--- src/rtl/csa_seq_ctrl.sv ---
// csa_seq_ctrl: multi-cycle sequencer that adds two WIDTH-bit operands one
// SIZE-bit chunk per clock, LSB chunk first, through a registered carry.
// Valid/ready handshakes on both the operand and the result side.
// Optional macro ZERO_SKIP_EN: when the remaining upper part of B is zero,
// finish the upper bits in one cycle with an AND-chain incrementer.
module csa_seq_ctrl #(
  parameter int WIDTH = 32,
  parameter int SIZE  = 4
) (
  input  logic             clk,
  input  logic             rst,
  input  logic             in_valid,
  output logic             in_ready,
  input  logic [WIDTH-1:0] a,
  input  logic [WIDTH-1:0] b,
  input  logic             cin,
  output logic             out_valid,
  input  logic             out_ready,
  output logic [WIDTH-1:0] sum,
  output logic             cout,
  output logic             busy
);

  localparam int NCHUNK = WIDTH / SIZE;
  localparam int IDXW   = (NCHUNK > 1) ? $clog2(NCHUNK) : 1;

  generate
    if ((SIZE < 1) || ((WIDTH % SIZE) != 0)) begin : g_bad_param
      $error("csa_seq_ctrl: WIDTH must be a positive multiple of SIZE");
    end
  endgenerate

  typedef enum logic [1:0] {
    IDLE = 2'd0,
    RUN  = 2'd1,
    DONE = 2'd2
  } state_e;

  state_e            state_q, state_d;
  logic [IDXW-1:0]   idx_q, idx_d;
  logic              carry_q, carry_d;
  logic [WIDTH-1:0]  sum_q, sum_d;
  logic              cout_q, cout_d;
  logic [WIDTH-1:0]  a_q, a_d;
  logic [WIDTH-1:0]  b_q, b_d;

  logic [SIZE-1:0]   a_ch_s;
  logic [SIZE-1:0]   b_ch_s;
  logic [SIZE:0]     chunk_sum_s;

`ifdef ZERO_SKIP_EN
  logic              skip_s;
  logic [WIDTH-1:0]  skip_sum_s;
  logic              skip_cout_s;
`endif

  // Select the operand chunks addressed by the index and add them with the carry.
  always_comb begin
    a_ch_s = {SIZE{1'b0}};
    b_ch_s = {SIZE{1'b0}};
    for (int k = 0; k < NCHUNK; k++) begin
      if (idx_q == IDXW'(k)) begin
        a_ch_s = a_q[k*SIZE +: SIZE];
        b_ch_s = b_q[k*SIZE +: SIZE];
      end else begin
        a_ch_s = a_ch_s;
        b_ch_s = b_ch_s;
      end
    end
    chunk_sum_s = {1'b0, a_ch_s} + {1'b0, b_ch_s} + {{SIZE{1'b0}}, carry_q};
  end

`ifdef ZERO_SKIP_EN
  // Detect an all-zero upper B and precompute the incremented upper A bits.
  always_comb begin
    logic chain;
    chain       = 1'b0;
    skip_s      = 1'b0;
    skip_sum_s  = sum_q;
    skip_cout_s = 1'b0;
    for (int k = 0; k < NCHUNK; k++) begin
      if (idx_q == IDXW'(k)) begin
        skip_s = ((b_q >> (k*SIZE)) == {WIDTH{1'b0}});
        chain  = carry_q;
        for (int i = k*SIZE; i < WIDTH; i++) begin
          skip_sum_s[i] = a_q[i] ^ chain;
          chain         = chain & a_q[i];
        end
        skip_cout_s = chain;
      end else begin
        skip_s = skip_s;
      end
    end
  end
`endif

  // Next-state and datapath update for the IDLE/RUN/DONE sequencer.
  always_comb begin
    state_d = state_q;
    idx_d   = idx_q;
    carry_d = carry_q;
    sum_d   = sum_q;
    cout_d  = cout_q;
    a_d     = a_q;
    b_d     = b_q;
    case (state_q)
      IDLE: begin
        if (in_valid) begin
          a_d     = a;
          b_d     = b;
          carry_d = cin;
          idx_d   = {IDXW{1'b0}};
          sum_d   = {WIDTH{1'b0}};
          state_d = RUN;
        end else begin
          state_d = IDLE;
        end
      end
      RUN: begin
        for (int k = 0; k < NCHUNK; k++) begin
          if (idx_q == IDXW'(k)) begin
            sum_d[k*SIZE +: SIZE] = chunk_sum_s[SIZE-1:0];
          end else begin
            sum_d[k*SIZE +: SIZE] = sum_d[k*SIZE +: SIZE];
          end
        end
        carry_d = chunk_sum_s[SIZE];
        if (idx_q == IDXW'(NCHUNK-1)) begin
          cout_d  = chunk_sum_s[SIZE];
          state_d = DONE;
        end else begin
          idx_d = idx_q + 1'b1;
        end
`ifdef ZERO_SKIP_EN
        if (skip_s) begin
          sum_d   = skip_sum_s;
          cout_d  = skip_cout_s;
          state_d = DONE;
        end else begin
          state_d = state_d;
        end
`endif
      end
      DONE: begin
        if (out_ready) begin
          state_d = IDLE;
        end else begin
          state_d = DONE;
        end
      end
      default: begin
        state_d = IDLE;
      end
    endcase
  end

  // State, operand and result registers with asynchronous reset.
  always_ff @(posedge clk or posedge rst) begin
    if (rst) begin
      state_q <= IDLE;
      idx_q   <= {IDXW{1'b0}};
      carry_q <= 1'b0;
      sum_q   <= {WIDTH{1'b0}};
      cout_q  <= 1'b0;
      a_q     <= {WIDTH{1'b0}};
      b_q     <= {WIDTH{1'b0}};
    end else begin
      state_q <= state_d;
      idx_q   <= idx_d;
      carry_q <= carry_d;
      sum_q   <= sum_d;
      cout_q  <= cout_d;
      a_q     <= a_d;
      b_q     <= b_d;
    end
  end

  assign in_ready  = (state_q == IDLE);
  assign out_valid = (state_q == DONE);
  assign busy      = (state_q == RUN) || (state_q == DONE);
  assign sum       = sum_q;
  assign cout      = cout_q;

endmodule

--- config.mk ---
export PLATFORM = ihp-sg13g2
export DESIGN_NAME = csa_seq_ctrl
export DESIGN_NICKNAME = d
export VERILOG_FILES = /design/src/rtl/csa_seq_ctrl.sv
export SDC_FILE = /design/constraint.sdc
export NUM_CORES = 1
export LEC_CHECK = 0
export BUFFER_PORTS_ARGS = -buffer_cell sg13g2_buf_2
export CORE_UTILIZATION = 30
export CTS_BUF_LIST = sg13g2_buf_4
export DETAILED_ROUTE_END_ITERATION = 12
export SYNTH_ARGS = -nofsm -noshare
export SYNTH_HDL_FRONTEND = slang
export SYNTH_SLANG_ARGS = --single-unit
--- constraint.sdc ---
create_clock -name clk -period 3.7 [get_ports clk]
set_input_delay 0.37 -clock clk [delete_from_list [all_inputs] [get_ports clk]]
set_output_delay 0.37 -clock clk [all_outputs]
set_load 0.02 [all_outputs]
==> summary.json, run 1 <==
{
  "cts_stage_hold_buffer_count": 0,
  "grt_max_degree": 17,
  "hpwl_reported_at_the_end_of_detailed_placement_mm": 15.7,
  "drc_errors": 0,
  "drt-total-wl_mm": 19.3,
  "yosysWarningCount": 1,
  "yosys.area_share.simple_pct": 10.8,
  "required_ns": 3.85,
  "setup_repair_after_global_routing_missed_its_margin": "no",
  "metal3_wirelength_mm": 8.92,
  "post_cts_resize_count": 0,
  "reg2reg_from": "idx_q[2]",
  "dr.first_iter.drc_count": 209,
  "setup_violators_final": 0,
  "tritoncts": "built",
  "synth_xor_xnor_area_share_pct": 2.32,
  "r2r_slack_ns": 1.44,
  "clk_root_buffer_cell": "sg13g2_buf_4",
  "crit_type": "reg -> reg",
  "design.die.area_sq_um": 44800,
  "grt_pass1_vias": 3989,
  "timing.final.crit_share_pct": 61.1,
  "mean_instance_size_in_the_synthesized_netlist_sq_um": 22.0,
  "gpl.final_weighted_congestion": 0.537,
  "drv_fanout": 1,
  "grt_first_pass_wirelength_mm": 28.8,
  "chipWidth_um": 212,
  "final_antenna_net_count": 0,
  "cts_setup_buffers": 0,
  "placementRows": 46,
  "tns_ns": 0,
  "achievable-frequency_ghz": 0.443,
  "metal2Wirelength_mm": 10.2,
  "cts_sinks": 103,
  "clkLatencyLatePin_ns": 0.29,
  "crit_path_end_kind": "flop",
  "vias": 3614,
  "floorplan.initialDensity_pct": 30.6,
  "timing.max_slew.rel_slack_pct": 80.1,
  "period_needed_ns": 2.26,
  "floorplan.tapcells": 0,
  "ys_seq_area_share_pct": 53.8,
  "cts-htree-levels": 4,
  "synthesis.area_sq_um": 9380,
  "place.port_buffers": 104,
  "detailroute.wirelength.metal4_um": 192,
  "first_pass_iters": 4,
  "core_region_area_sq_um": 30600,
  "rr_endpoint": "sum[14]",
  "place_area_sq_um": 10300,
  "run_status": "finished with violations",
  "synth_seq_cells": 103,
  "stdcell_area_sq_um": 10600,
  "fp.dieH_um": 212,
  "arrival_worst_endpoint_ns": 2.41,
  "postSynthCellCount": 426,
  "post_synthesis_compound_gate_area_fraction_pct": 5.96,
  "distinct_cells_synth": 32,
  "clock-skew-final_ns": 0.00633,
  "syn-num-nets": 495,
  "timing.final.max_slew_violations": 0,
  "antenna_found_initial": 0,
  "dominant_combinational_cell_family_by_area_after_synthesis": "multiplexers",
  "cts_max_path_buffers": 2,
  "reg2regPathDepth": 9,
  "cap_violations": 0,
  "critical_path_fanouts_max": 8,
  "failed_checks": "fanout limit",
  "path_clk_slew_ns": 0.05,
  "diodes": 0,
  "worst_pin_slew_ns": 0.499,
  "holdCritStartpoint": "out_ready",
  "worst_setup_path_start_kind": "flop",
  "grt_util_all_layers_pct": 5.79,
  "timing_hold_violations_final": 0,
  "synth.mux.area_fraction_pct": 23.3,
  "final_cell_count_no_fill": 576,
  "hold_path_class": "in -> reg",
  "drt_via_density": 6.27,
  "layout-drive-gt1-share_pct": 22.4,
  "layout.nets": 638,
  "cts-buffers-inserted": 17,
  "whs_endpoint": "state_q[1]",
  "min_delay_path_depth": 2,
  "area_delta_synth_final_pct": 13.4,
  "gr-total-overflow": 0,
  "numPlacedInstances": 550,
  "design.portCount": 105,
  "drt-wirelength-per-cell_um": 33.5
}
-- synth_stat cells --
cell | count | area (sq um)
sg13g2_nand3_1 | 16 | 145
sg13g2_nand3b_1 | 3 | 38.1
sg13g2_and3_1 | 1 | 12.7
sg13g2_buf_1 | 16 | 116
sg13g2_inv_1 | 4 | 21.8
sg13g2_xnor2_1 | 8 | 116
sg13g2_xor2_1 | 7 | 102
sg13g2_o21ai_1 | 36 | 327
sg13g2_buf_8 | 5 | 118
sg13g2_a22oi_1 | 1 | 10.8
sg13g2_mux4_1 | 12 | 457
sg13g2_a21oi_2 | 1 | 14.5
sg13g2_nor2_1 | 26 | 189
sg13g2_or4_1 | 9 | 131
sg13g2_a221oi_1 | 3 | 43.5
sg13g2_nor4_1 | 1 | 10.9
sg13g2_mux2_1 | 95 | 1720
sg13g2_nand2_1 | 13 | 94.3
sg13g2_and2_1 | 9 | 81.6
sg13g2_nor3_1 | 3 | 27.2
sg13g2_nor3_2 | 2 | 32.7
sg13g2_nand2b_1 | 12 | 109
sg13g2_or2_1 | 1 | 9.07
sg13g2_nor2b_1 | 12 | 109
sg13g2_inv_2 | 1 | 7.26
sg13g2_buf_2 | 3 | 27.2
sg13g2_a21oi_1 | 18 | 163
sg13g2_dfrbpq_1 | 103 | 5050
sg13g2_nor2_2 | 2 | 21.8
sg13g2_inv_4 | 1 | 10.9
sg13g2_buf_16 | 1 | 45.4
sg13g2_buf_4 | 1 | 14.5
-- through the flow --
stage          utilization, %  worst slack, ns  hold WS [ns]
6_report                 34.7             1.44         0.225
5_1_grt                  34.7             1.24         0.186
4_1_cts                  34.7             1.43         0.206
3_5_place_dp             33.7             1.45         0.289
3_3_place_gp             33.7             1.54         0.286
2_1_floorplan               -             1.35         0.297
-- cell usage in the layout (no fill, tap or decap) --
master	instances
sg13g2_inv_4	1
sg13g2_nand3_1	16
sg13g2_and3_1	1
sg13g2_xor2_1	7
sg13g2_a21oi_2	1
sg13g2_buf_1	45
sg13g2_o21ai_1	36
sg13g2_a221oi_1	3
sg13g2_or4_1	9
sg13g2_nand2_1	13
sg13g2_and2_1	9
sg13g2_inv_1	13
sg13g2_mux2_1	95
sg13g2_dfrbpq_1	103
sg13g2_nand2b_1	12
sg13g2_nor2_1	26
sg13g2_nor4_1	1
sg13g2_nand3b_1	3
sg13g2_a22oi_1	1
sg13g2_nor3_1	3
sg13g2_buf_4	17
sg13g2_inv_2	1
sg13g2_or2_1	1
sg13g2_a21oi_1	18
sg13g2_buf_2	105
sg13g2_xnor2_1	8
sg13g2_nor2_2	2
sg13g2_nor3_2	2
sg13g2_mux4_1	12
sg13g2_nor2b_1	12
-- final cells by class --
cell class / instances / area [sq um]
fillers: 1957 / 20000
clock buffers: 17 / 247
flip-flops and latches: 103 / 5050
inverters: 6 / 39.9
repair buffers: 150 / 1280
clock inverters: 9 / 49.0
multi-input cells: 291 / 3970
-- logic make-up (layout without fill, tap and decap cells) --
family	after synthesis	after routing
simple gates	110	110
mux	107	107
flops	103	103
compound gates	59	59
buf+inv	32	182
xor+xnor	15	15
-- flip-flops by register name, indices dropped and copies added (netlist names) --
name and flops:
a_q 32, b_q 32, sum 32, idx_q 3, state_q 2, carry_q 1
cout 1
-- how the worst max path moves through the flow --
stage | endpoint | slack (ns) | start
6_report | sum[14] | 1.44 | idx_q[2]
5_1_grt | sum[18] | 1.24 | idx_q[2]
4_1_cts | sum[18] | 1.43 | idx_q[2]
3_5_place_dp | sum[14] | 1.45 | idx_q[2]
3_3_place_gp | sum[26] | 1.54 | idx_q[2]
2_1_floorplan | a_q[0] | 1.35 | rst
-- metal layers --
layer	GRT usage (%)	vias to the layer above	share of wire, %
Metal3	9.62	52	46
Metal5	0	-	0.010
Metal1	-	1916	-
Metal4	0	2	0.99
Metal2	14.0	1644	53
-- critical path, stage by stage (launching register included) --
cell	delay [ns]
sg13g2_dfrbpq_1	0.25
sg13g2_buf_1	0.18
sg13g2_buf_1	0.21
sg13g2_inv_1	0.22
sg13g2_mux4_1	0.19
sg13g2_nor3_2	0.06
sg13g2_a221oi_1	0.30
sg13g2_a21oi_2	0.14
sg13g2_xnor2_1	0.42
sg13g2_o21ai_1	0.16
Power of run 1 is not shown: default switching activity piles up to over one toggle a cycle in this logic, so the estimate is an artifact.
==> run 2: changes to the inputs <==
==> constraint.sdc (replaced) <==
create_clock -name clk -period 2.36 [get_ports clk]
set_input_delay 0.236 -clock clk [delete_from_list [all_inputs] [get_ports clk]]
set_output_delay 0.236 -clock clk [all_outputs]
set_load 0.02 [all_outputs]
==> summary.json, run 2 (synthesis gave the netlist of run 1 again) <==
{
  "required": {"value": 2.54, "unit": "ns", "change": "was 3.85 ns"},
  "timing.final.crit_share": {"value": 87.3, "unit": "%", "change": "was 61.1%"},
  "critical_path_fanouts_max": {"value": 8, "change": "unchanged"},
  "vias": {"value": 3697, "change": "was 3614"},
  "chipWidth": {"value": 212, "unit": "um", "change": "unchanged"},
  "worst_pin_slew": {"value": 0.346, "unit": "ns", "change": "was 0.499 ns"},
  "layout_commonest_cell": {"value": "sg13g2_buf_2", "change": "unchanged"},
  "r2r_slack": {"value": 0.30, "unit": "ns", "change": "was 1.44 ns"},
  "cts_setup_buffers": {"value": 0, "change": "unchanged"},
  "stdcell_area": {"value": 10700, "unit": "sq um", "change": "was 10600 sq um"},
  "final_antenna_net_count": {"value": 0, "change": "unchanged"},
  "gr-total-overflow": {"value": 0, "change": "unchanged"},
  "floorplan.tapcells": {"value": 0, "change": "unchanged"},
  "failed_checks": {"value": "fanout limit", "change": "unchanged"},
  "drt-wirelength-per-cell": {"value": 33.5, "unit": "um", "change": "about the same"},
  "num-fill-cells": {"value": 1957, "change": "unchanged"},
  "clock-skew-final": {"value": 0.00872, "unit": "ns", "change": "was 0.00633 ns"},
  "hold_path_class": {"value": "in -> reg", "change": "unchanged"},
  "layout.nets": {"value": 645, "change": "was 638"},
  "period_needed": {"value": 2.06, "unit": "ns", "change": "was 2.26 ns"},
  "timing_hold_violations_final": {"value": 0, "change": "unchanged"},
  "timing.max_slew.rel_slack": {"value": 86.2, "unit": "%", "change": "was 80.1%"},
  "drc_errors": {"value": 0, "change": "unchanged"},
  "grt_util_all_layers": {"value": 5.94, "unit": "%", "change": "was 5.79%"},
  "run_status": {"value": "finished with violations", "change": "unchanged"},
  "drt_via_density": {"value": 6.34, "change": "was 6.27"},
  "crit_path_end_kind": {"value": "flop", "change": "unchanged"},
  "diodes": {"value": 0, "change": "unchanged"},
  "arrival_worst_endpoint": {"value": 2.24, "unit": "ns", "change": "was 2.41 ns"},
  "cap_violations": {"value": 0, "change": "unchanged"},
  "gpl.final_weighted_congestion": {"value": 0.535, "change": "was 0.537"},
  "dr.first_iter.drc_count": {"value": 245, "change": "was 209"},
  "cts-buffers-inserted": {"value": 17, "change": "unchanged"},
  "place.port_buffers": {"value": 104, "change": "unchanged"},
  "cts-htree-levels": {"value": 4, "change": "unchanged"},
  "timing.final.max_slew_violations": {"value": 0, "change": "unchanged"},
  "cts_sinks": {"value": 103, "change": "unchanged"},
  "final_util": {"value": 34.9, "unit": "%", "change": "was 34.7%"},
  "crit_type": {"value": "reg -> reg", "change": "unchanged"},
  "drt-total-wl": {"value": 19.5, "unit": "mm", "change": "was 19.3 mm"},
  "setup_violators_final": {"value": 0, "change": "unchanged"},
  "drv_fanout": {"value": 1, "change": "unchanged"},
  "antenna_found_initial": {"value": 0, "change": "unchanged"},
  "layout-drive-gt1-share": {"value": 23.0, "unit": "%", "change": "was 22.4%"},
  "floorplan.initialDensity": {"value": 30.6, "unit": "%", "change": "unchanged"},
  "placementRows": {"value": 46, "change": "unchanged"},
  "mostFrequentLayoutCells": {"value": "108 x sg13g2_buf_2, 103 x sg13g2_dfrbpq_1, 95 x sg13g2_mux2_1, 47 x sg13g2_buf_1, 36 x sg13g2_o21ai_1", "change": "was 105 x sg13g2_buf_2, 103 x sg13g2_dfrbpq_1, 95 x sg13g2_mux2_1, 45 x sg13g2_buf_1, 36 x sg13g2_o21ai_1"},
  "clkLatencyLatePin": {"value": 0.31, "unit": "ns", "change": "was 0.29 ns"},
  "worst_setup_path_start_kind": {"value": "flop", "change": "unchanged"},
  "place_area": {"value": 10400, "unit": "sq um", "change": "was 10300 sq um"},
  "core_region_area": {"value": 30600, "unit": "sq um", "change": "unchanged"},
  "hpwl_reported_at_the_end_of_detailed_placement": {"value": 15.9, "unit": "mm", "change": "was 15.7 mm"},
  "tns": {"value": 0, "unit": "ns", "change": "unchanged"},
  "achievable-frequency": {"value": 0.486, "unit": "GHz", "change": "was 0.443 GHz"},
  "tritoncts": {"value": "built", "change": "unchanged"},
  "cts_stage_hold_buffer_count": {"value": 0, "change": "unchanged"},
  "cts_max_path_buffers": {"value": 2, "change": "unchanged"},
  "post_cts_resize_count": {"value": 0, "change": "unchanged"},
  "path_clk_slew": {"value": 0.05, "unit": "ns", "change": "about the same"},
  "fp.dieH": {"value": 212, "unit": "um", "change": "unchanged"},
  "design.portCount": {"value": 105, "change": "unchanged"},
  "setup_repair_after_global_routing_missed_its_margin": {"value": "no", "change": "unchanged"},
  "clk_root_buffer_cell": {"value": "sg13g2_buf_4", "change": "unchanged"},
  "grt_max_degree": {"value": 17, "change": "unchanged"},
  "design.die.area": {"value": 44800, "unit": "sq um", "change": "unchanged"},
  "grt_first_pass_wirelength": {"value": 29.5, "unit": "mm", "change": "was 28.8 mm"},
  "grt_pass1_vias": {"value": 3995, "change": "was 3989"},
  "area_delta_synth_final": {"value": 14.1, "unit": "%", "change": "was 13.4%"},
  "first_pass_iters": {"value": 4, "change": "unchanged"}
}
==> run 2: cell count changes in the layout (fill, tap and decap cells not counted) <==
cell	change
sg13g2_buf_4	+2
sg13g2_buf_1	+2
sg13g2_buf_2	+3
==> run 2: worst max-delay path: stages, from the launching register on <==
cell	delay, ns
sg13g2_dfrbpq_1	0.26
sg13g2_buf_1	0.19
sg13g2_nor2b_1	0.06
sg13g2_mux2_1	0.13
sg13g2_a221oi_1	0.23
sg13g2_a221oi_1	0.22
sg13g2_nor3_2	0.30
sg13g2_buf_1	0.19
sg13g2_buf_1	0.15
sg13g2_or4_1	0.12
sg13g2_nand3_1	0.08
==> run 2: worst paths after layout <==
kind / start / endpoint / cells past startpoint
setup / recovery: idx_q[2] / sum[19] / 10
hold / removal: out_ready / state_q[1] / 2
setup reg to reg: idx_q[2] / sum[19] / 10
hold reg to reg: sum[14] / sum[14] / 2
max in group asynchronous: rst / a_q[23] / 5
min in group asynchronous: rst / sum[18] / 2
==> run 2: per-stage QoR <==
stage               hold WS [ns]  setup WS, ns  std cells
finish                     0.109         0.300        583
global route              0.0539         0.184        583
CTS                       0.0825         0.332        583
detailed placement         0.286         0.345        557
global placement           0.281         0.436        557
floorplan                  0.297         0.144        426
==> run 2: cell type report <==
class                           instances  area (sq um)  share of cell area (%)
Clock inverter                          9          49.0                   0.458
Multi-Input combinational cell        291          3970                    37.1
Timing Repair Buffer                  157          1350                    12.6
Sequential cell                       103          5050                    47.2
Inverter                                6          39.9                   0.373
Clock buffer                           17           247                    2.31
==> run 2: metal layers <==
| layer | part of all wire [%] | track usage (%) | routed length, um |
|---|---|---|---|
| Metal2 | 52 | 14.4 | 10200 |
| Metal3 | 46 | 9.82 | 9050 |
| Metal4 | 1.3 | 0 | 258 |
| Metal5 | 0.061 | 0 | 12 |
Power of run 2 is left out for the same reason.
==> run 3: changes to the inputs <==
--- a/config.mk
+++ b/config.mk
@@ -6,7 +6,7 @@
 export NUM_CORES = 1
 export LEC_CHECK = 0
 export BUFFER_PORTS_ARGS = -buffer_cell sg13g2_buf_2
-export CORE_UTILIZATION = 30
+export CORE_UTILIZATION = 35
 export CTS_BUF_LIST = sg13g2_buf_4
 export DETAILED_ROUTE_END_ITERATION = 12
 export SYNTH_ARGS = -nofsm -noshare
==> summary.json, run 3 (synthesis gave the netlist of run 1 again) <==
{
  "run_status": {"value": "finished with violations", "change": "unchanged"},
  "failed_checks": {"value": "fanout limit", "change": "unchanged"},
  "area_delta_synth_final": {"value": 13.9, "unit": "%", "change": "was 14.1%"},
  "gpl.final_weighted_congestion": {"value": 0.505, "change": "was 0.535"},
  "place.port_buffers": {"value": 104, "change": "unchanged"},
  "hold_path_class": {"value": "in -> reg", "change": "unchanged"},
  "required": {"value": 2.52, "unit": "ns", "change": "was 2.54 ns"},
  "antenna_found_initial": {"value": 0, "change": "unchanged"},
  "min_delay_path_depth": {"value": 2, "change": "unchanged"},
  "timing.final.max_slew_violations": {"value": 0, "change": "unchanged"},
  "arrival_worst_endpoint": {"value": 2.15, "unit": "ns", "change": "was 2.24 ns"},
  "timing.final.crit_share": {"value": 84.1, "unit": "%", "change": "was 87.3%"},
  "setup_repair_after_global_routing_missed_its_margin": {"value": "no", "change": "unchanged"},
  "clock-skew-final": {"value": 0.00933, "unit": "ns", "change": "was 0.00872 ns"},
  "drv_fanout": {"value": 1, "change": "unchanged"},
  "cts_max_path_buffers": {"value": 2, "change": "unchanged"},
  "grt_pass1_vias": {"value": 4050, "change": "was 3995"},
  "worst_setup_path_start_kind": {"value": "flop", "change": "unchanged"},
  "detailroute.wirelength.metal4": {"value": 561, "unit": "um", "change": "was 258 um"},
  "timing.max_slew.rel_slack": {"value": 83.5, "unit": "%", "change": "was 86.2%"},
  "fp.dieH": {"value": 199, "unit": "um", "change": "was 212 um"},
  "layout.nets": {"value": 644, "change": "was 645"},
  "drt_via_density": {"value": 6.30, "change": "was 6.34"},
  "design.die.area": {"value": 39500, "unit": "sq um", "change": "was 44800 sq um"},
  "core_region_area": {"value": 25900, "unit": "sq um", "change": "was 30600 sq um"},
  "crit_path_end_kind": {"value": "flop", "change": "unchanged"},
  "cts_sinks": {"value": 103, "change": "unchanged"},
  "floorplan.tapcells": {"value": 0, "change": "unchanged"},
  "placementRows": {"value": 42, "change": "was 46"},
  "drt-wirelength-per-cell": {"value": 32.4, "unit": "um", "change": "was 33.5 um"},
  "grt_util_all_layers": {"value": 6.56, "unit": "%", "change": "was 5.94%"},
  "dr.first_iter.drc_count": {"value": 212, "change": "was 245"},
  "reg2regPathDepth": {"value": 10, "change": "unchanged"},
  "hpwl_reported_at_the_end_of_detailed_placement": {"value": 15.3, "unit": "mm", "change": "was 15.9 mm"},
  "reg2reg_from": {"value": "idx_q[1]", "change": "was idx_q[2]"},
  "vias": {"value": 3668, "change": "was 3697"},
  "final_antenna_net_count": {"value": 0, "change": "unchanged"},
  "setup_violators_final": {"value": 0, "change": "unchanged"},
  "crit_start": {"value": "idx_q[1]", "change": "was idx_q[2]"},
  "final_util": {"value": 41.2, "unit": "%", "change": "was 34.9%"},
  "mostFrequentLayoutCells": {"value": "109 x sg13g2_buf_2, 103 x sg13g2_dfrbpq_1, 95 x sg13g2_mux2_1, 47 x sg13g2_buf_1, 36 x sg13g2_o21ai_1", "change": "was 108 x sg13g2_buf_2, 103 x sg13g2_dfrbpq_1, 95 x sg13g2_mux2_1, 47 x sg13g2_buf_1, 36 x sg13g2_o21ai_1"},
  "layout-drive-gt1-share": {"value": 22.9, "unit": "%", "change": "was 23.0%"},
  "design.portCount": {"value": 105, "change": "unchanged"},
  "grt_first_pass_wirelength": {"value": 29.0, "unit": "mm", "change": "was 29.5 mm"},
  "post_cts_resize_count": {"value": 0, "change": "unchanged"},
  "worst_pin_slew": {"value": 0.413, "unit": "ns", "change": "was 0.346 ns"},
  "first_pass_iters": {"value": 4, "change": "unchanged"},
  "highest-signal-layer": {"value": "Metal4", "change": "was Metal5"},
  "clkLatencyLatePin": {"value": 0.31, "unit": "ns", "change": "about the same"},
  "critical_path_fanouts_max": {"value": 8, "change": "unchanged"},
  "cts_stage_hold_buffer_count": {"value": 0, "change": "unchanged"},
  "layout_commonest_cell": {"value": "sg13g2_buf_2", "change": "unchanged"},
  "achievable-frequency": {"value": 0.504, "unit": "GHz", "change": "was 0.486 GHz"},
  "metal3_wirelength": {"value": 8.62, "unit": "mm", "change": "was 9.05 mm"},
  "tritoncts": {"value": "built", "change": "unchanged"},
  "tns": {"value": 0, "unit": "ns", "change": "unchanged"},
  "crit_type": {"value": "reg -> reg", "change": "unchanged"},
  "cts_setup_buffers": {"value": 0, "change": "unchanged"},
  "chipWidth": {"value": 199, "unit": "um", "change": "was 212 um"},
  "drt-total-wl": {"value": 18.8, "unit": "mm", "change": "was 19.5 mm"},
  "path_clk_slew": {"value": 0.06, "unit": "ns", "change": "was 0.05 ns"},
  "timing.hold.ws": {"value": 0.0810, "unit": "ns", "change": "was 0.109 ns"},
  "gr-total-overflow": {"value": 0, "change": "unchanged"},
  "metal2Wirelength": {"value": 9.66, "unit": "mm", "change": "was 10.2 mm"},
  "cts-buffers-inserted": {"value": 17, "change": "unchanged"},
  "grt_max_degree": {"value": 17, "change": "unchanged"},
  "period_needed": {"value": 1.98, "unit": "ns", "change": "was 2.06 ns"},
  "diodes": {"value": 0, "change": "unchanged"},
  "cts-htree-levels": {"value": 4, "change": "unchanged"},
  "cap_violations": {"value": 0, "change": "unchanged"},
  "timing_hold_violations_final": {"value": 0, "change": "unchanged"},
  "floorplan.initialDensity": {"value": 36.2, "unit": "%", "change": "was 30.6%"},
  "drc_errors": {"value": 0, "change": "unchanged"},
  "clk_root_buffer_cell": {"value": "sg13g2_buf_4", "change": "unchanged"},
  "holdCritStartpoint": {"value": "out_ready", "change": "unchanged"}
}
## run 3: final timing paths
| check | endpoint | slack [ns] |
|---|---|---|
| min in group asynchronous | idx_q[0] | 0.27 |
| min | state_q[1] | 0.08 |
| max reg2reg | sum[26] | 0.38 |
| min reg2reg | sum[14] | 0.31 |
| max | sum[26] | 0.38 |
| max in group asynchronous | sum[9] | 1.47 |
## run 3: cell type report
| cell class | count | area [sq um] |
|---|---|---|
| repair buffers | 156 | 1330 |
| clock buffers | 17 | 247 |
| clock inverters | 9 | 49.0 |
| fillers | 1571 | 15200 |
| multi-input cells | 291 | 3970 |
| inverters | 6 | 39.9 |
| flip-flops and latches | 103 | 5050 |
## run 3: critical path, cell delays in order (launching register included)
cell and delay [ns]:
sg13g2_dfrbpq_1 0.23, sg13g2_buf_1 0.16, sg13g2_buf_1 0.24, sg13g2_buf_1 0.16, sg13g2_nand2_1 0.06, sg13g2_o21ai_1 0.11
sg13g2_a21oi_1 0.16, sg13g2_nor2_1 0.15, sg13g2_a21oi_2 0.06, sg13g2_xnor2_1 0.35, sg13g2_o21ai_1 0.15
## run 3: routing by layer
metal,vias up,global-route usage (%)
Metal4,0,0.213
Metal1,1926,-
Metal5,-,0
Metal3,87,11.0
Metal2,1655,15.5
## run 3: metrics by stage
stage	instances	setup slack (ns)	instance area [sq um]
floorplan	426	0.144	9380
global placement	556	0.464	10400
detailed placement	556	0.382	10400
CTS	582	0.359	10700
global route	582	0.202	10700
finish	582	0.375	10700
Power of run 3 is left out for the same reason.
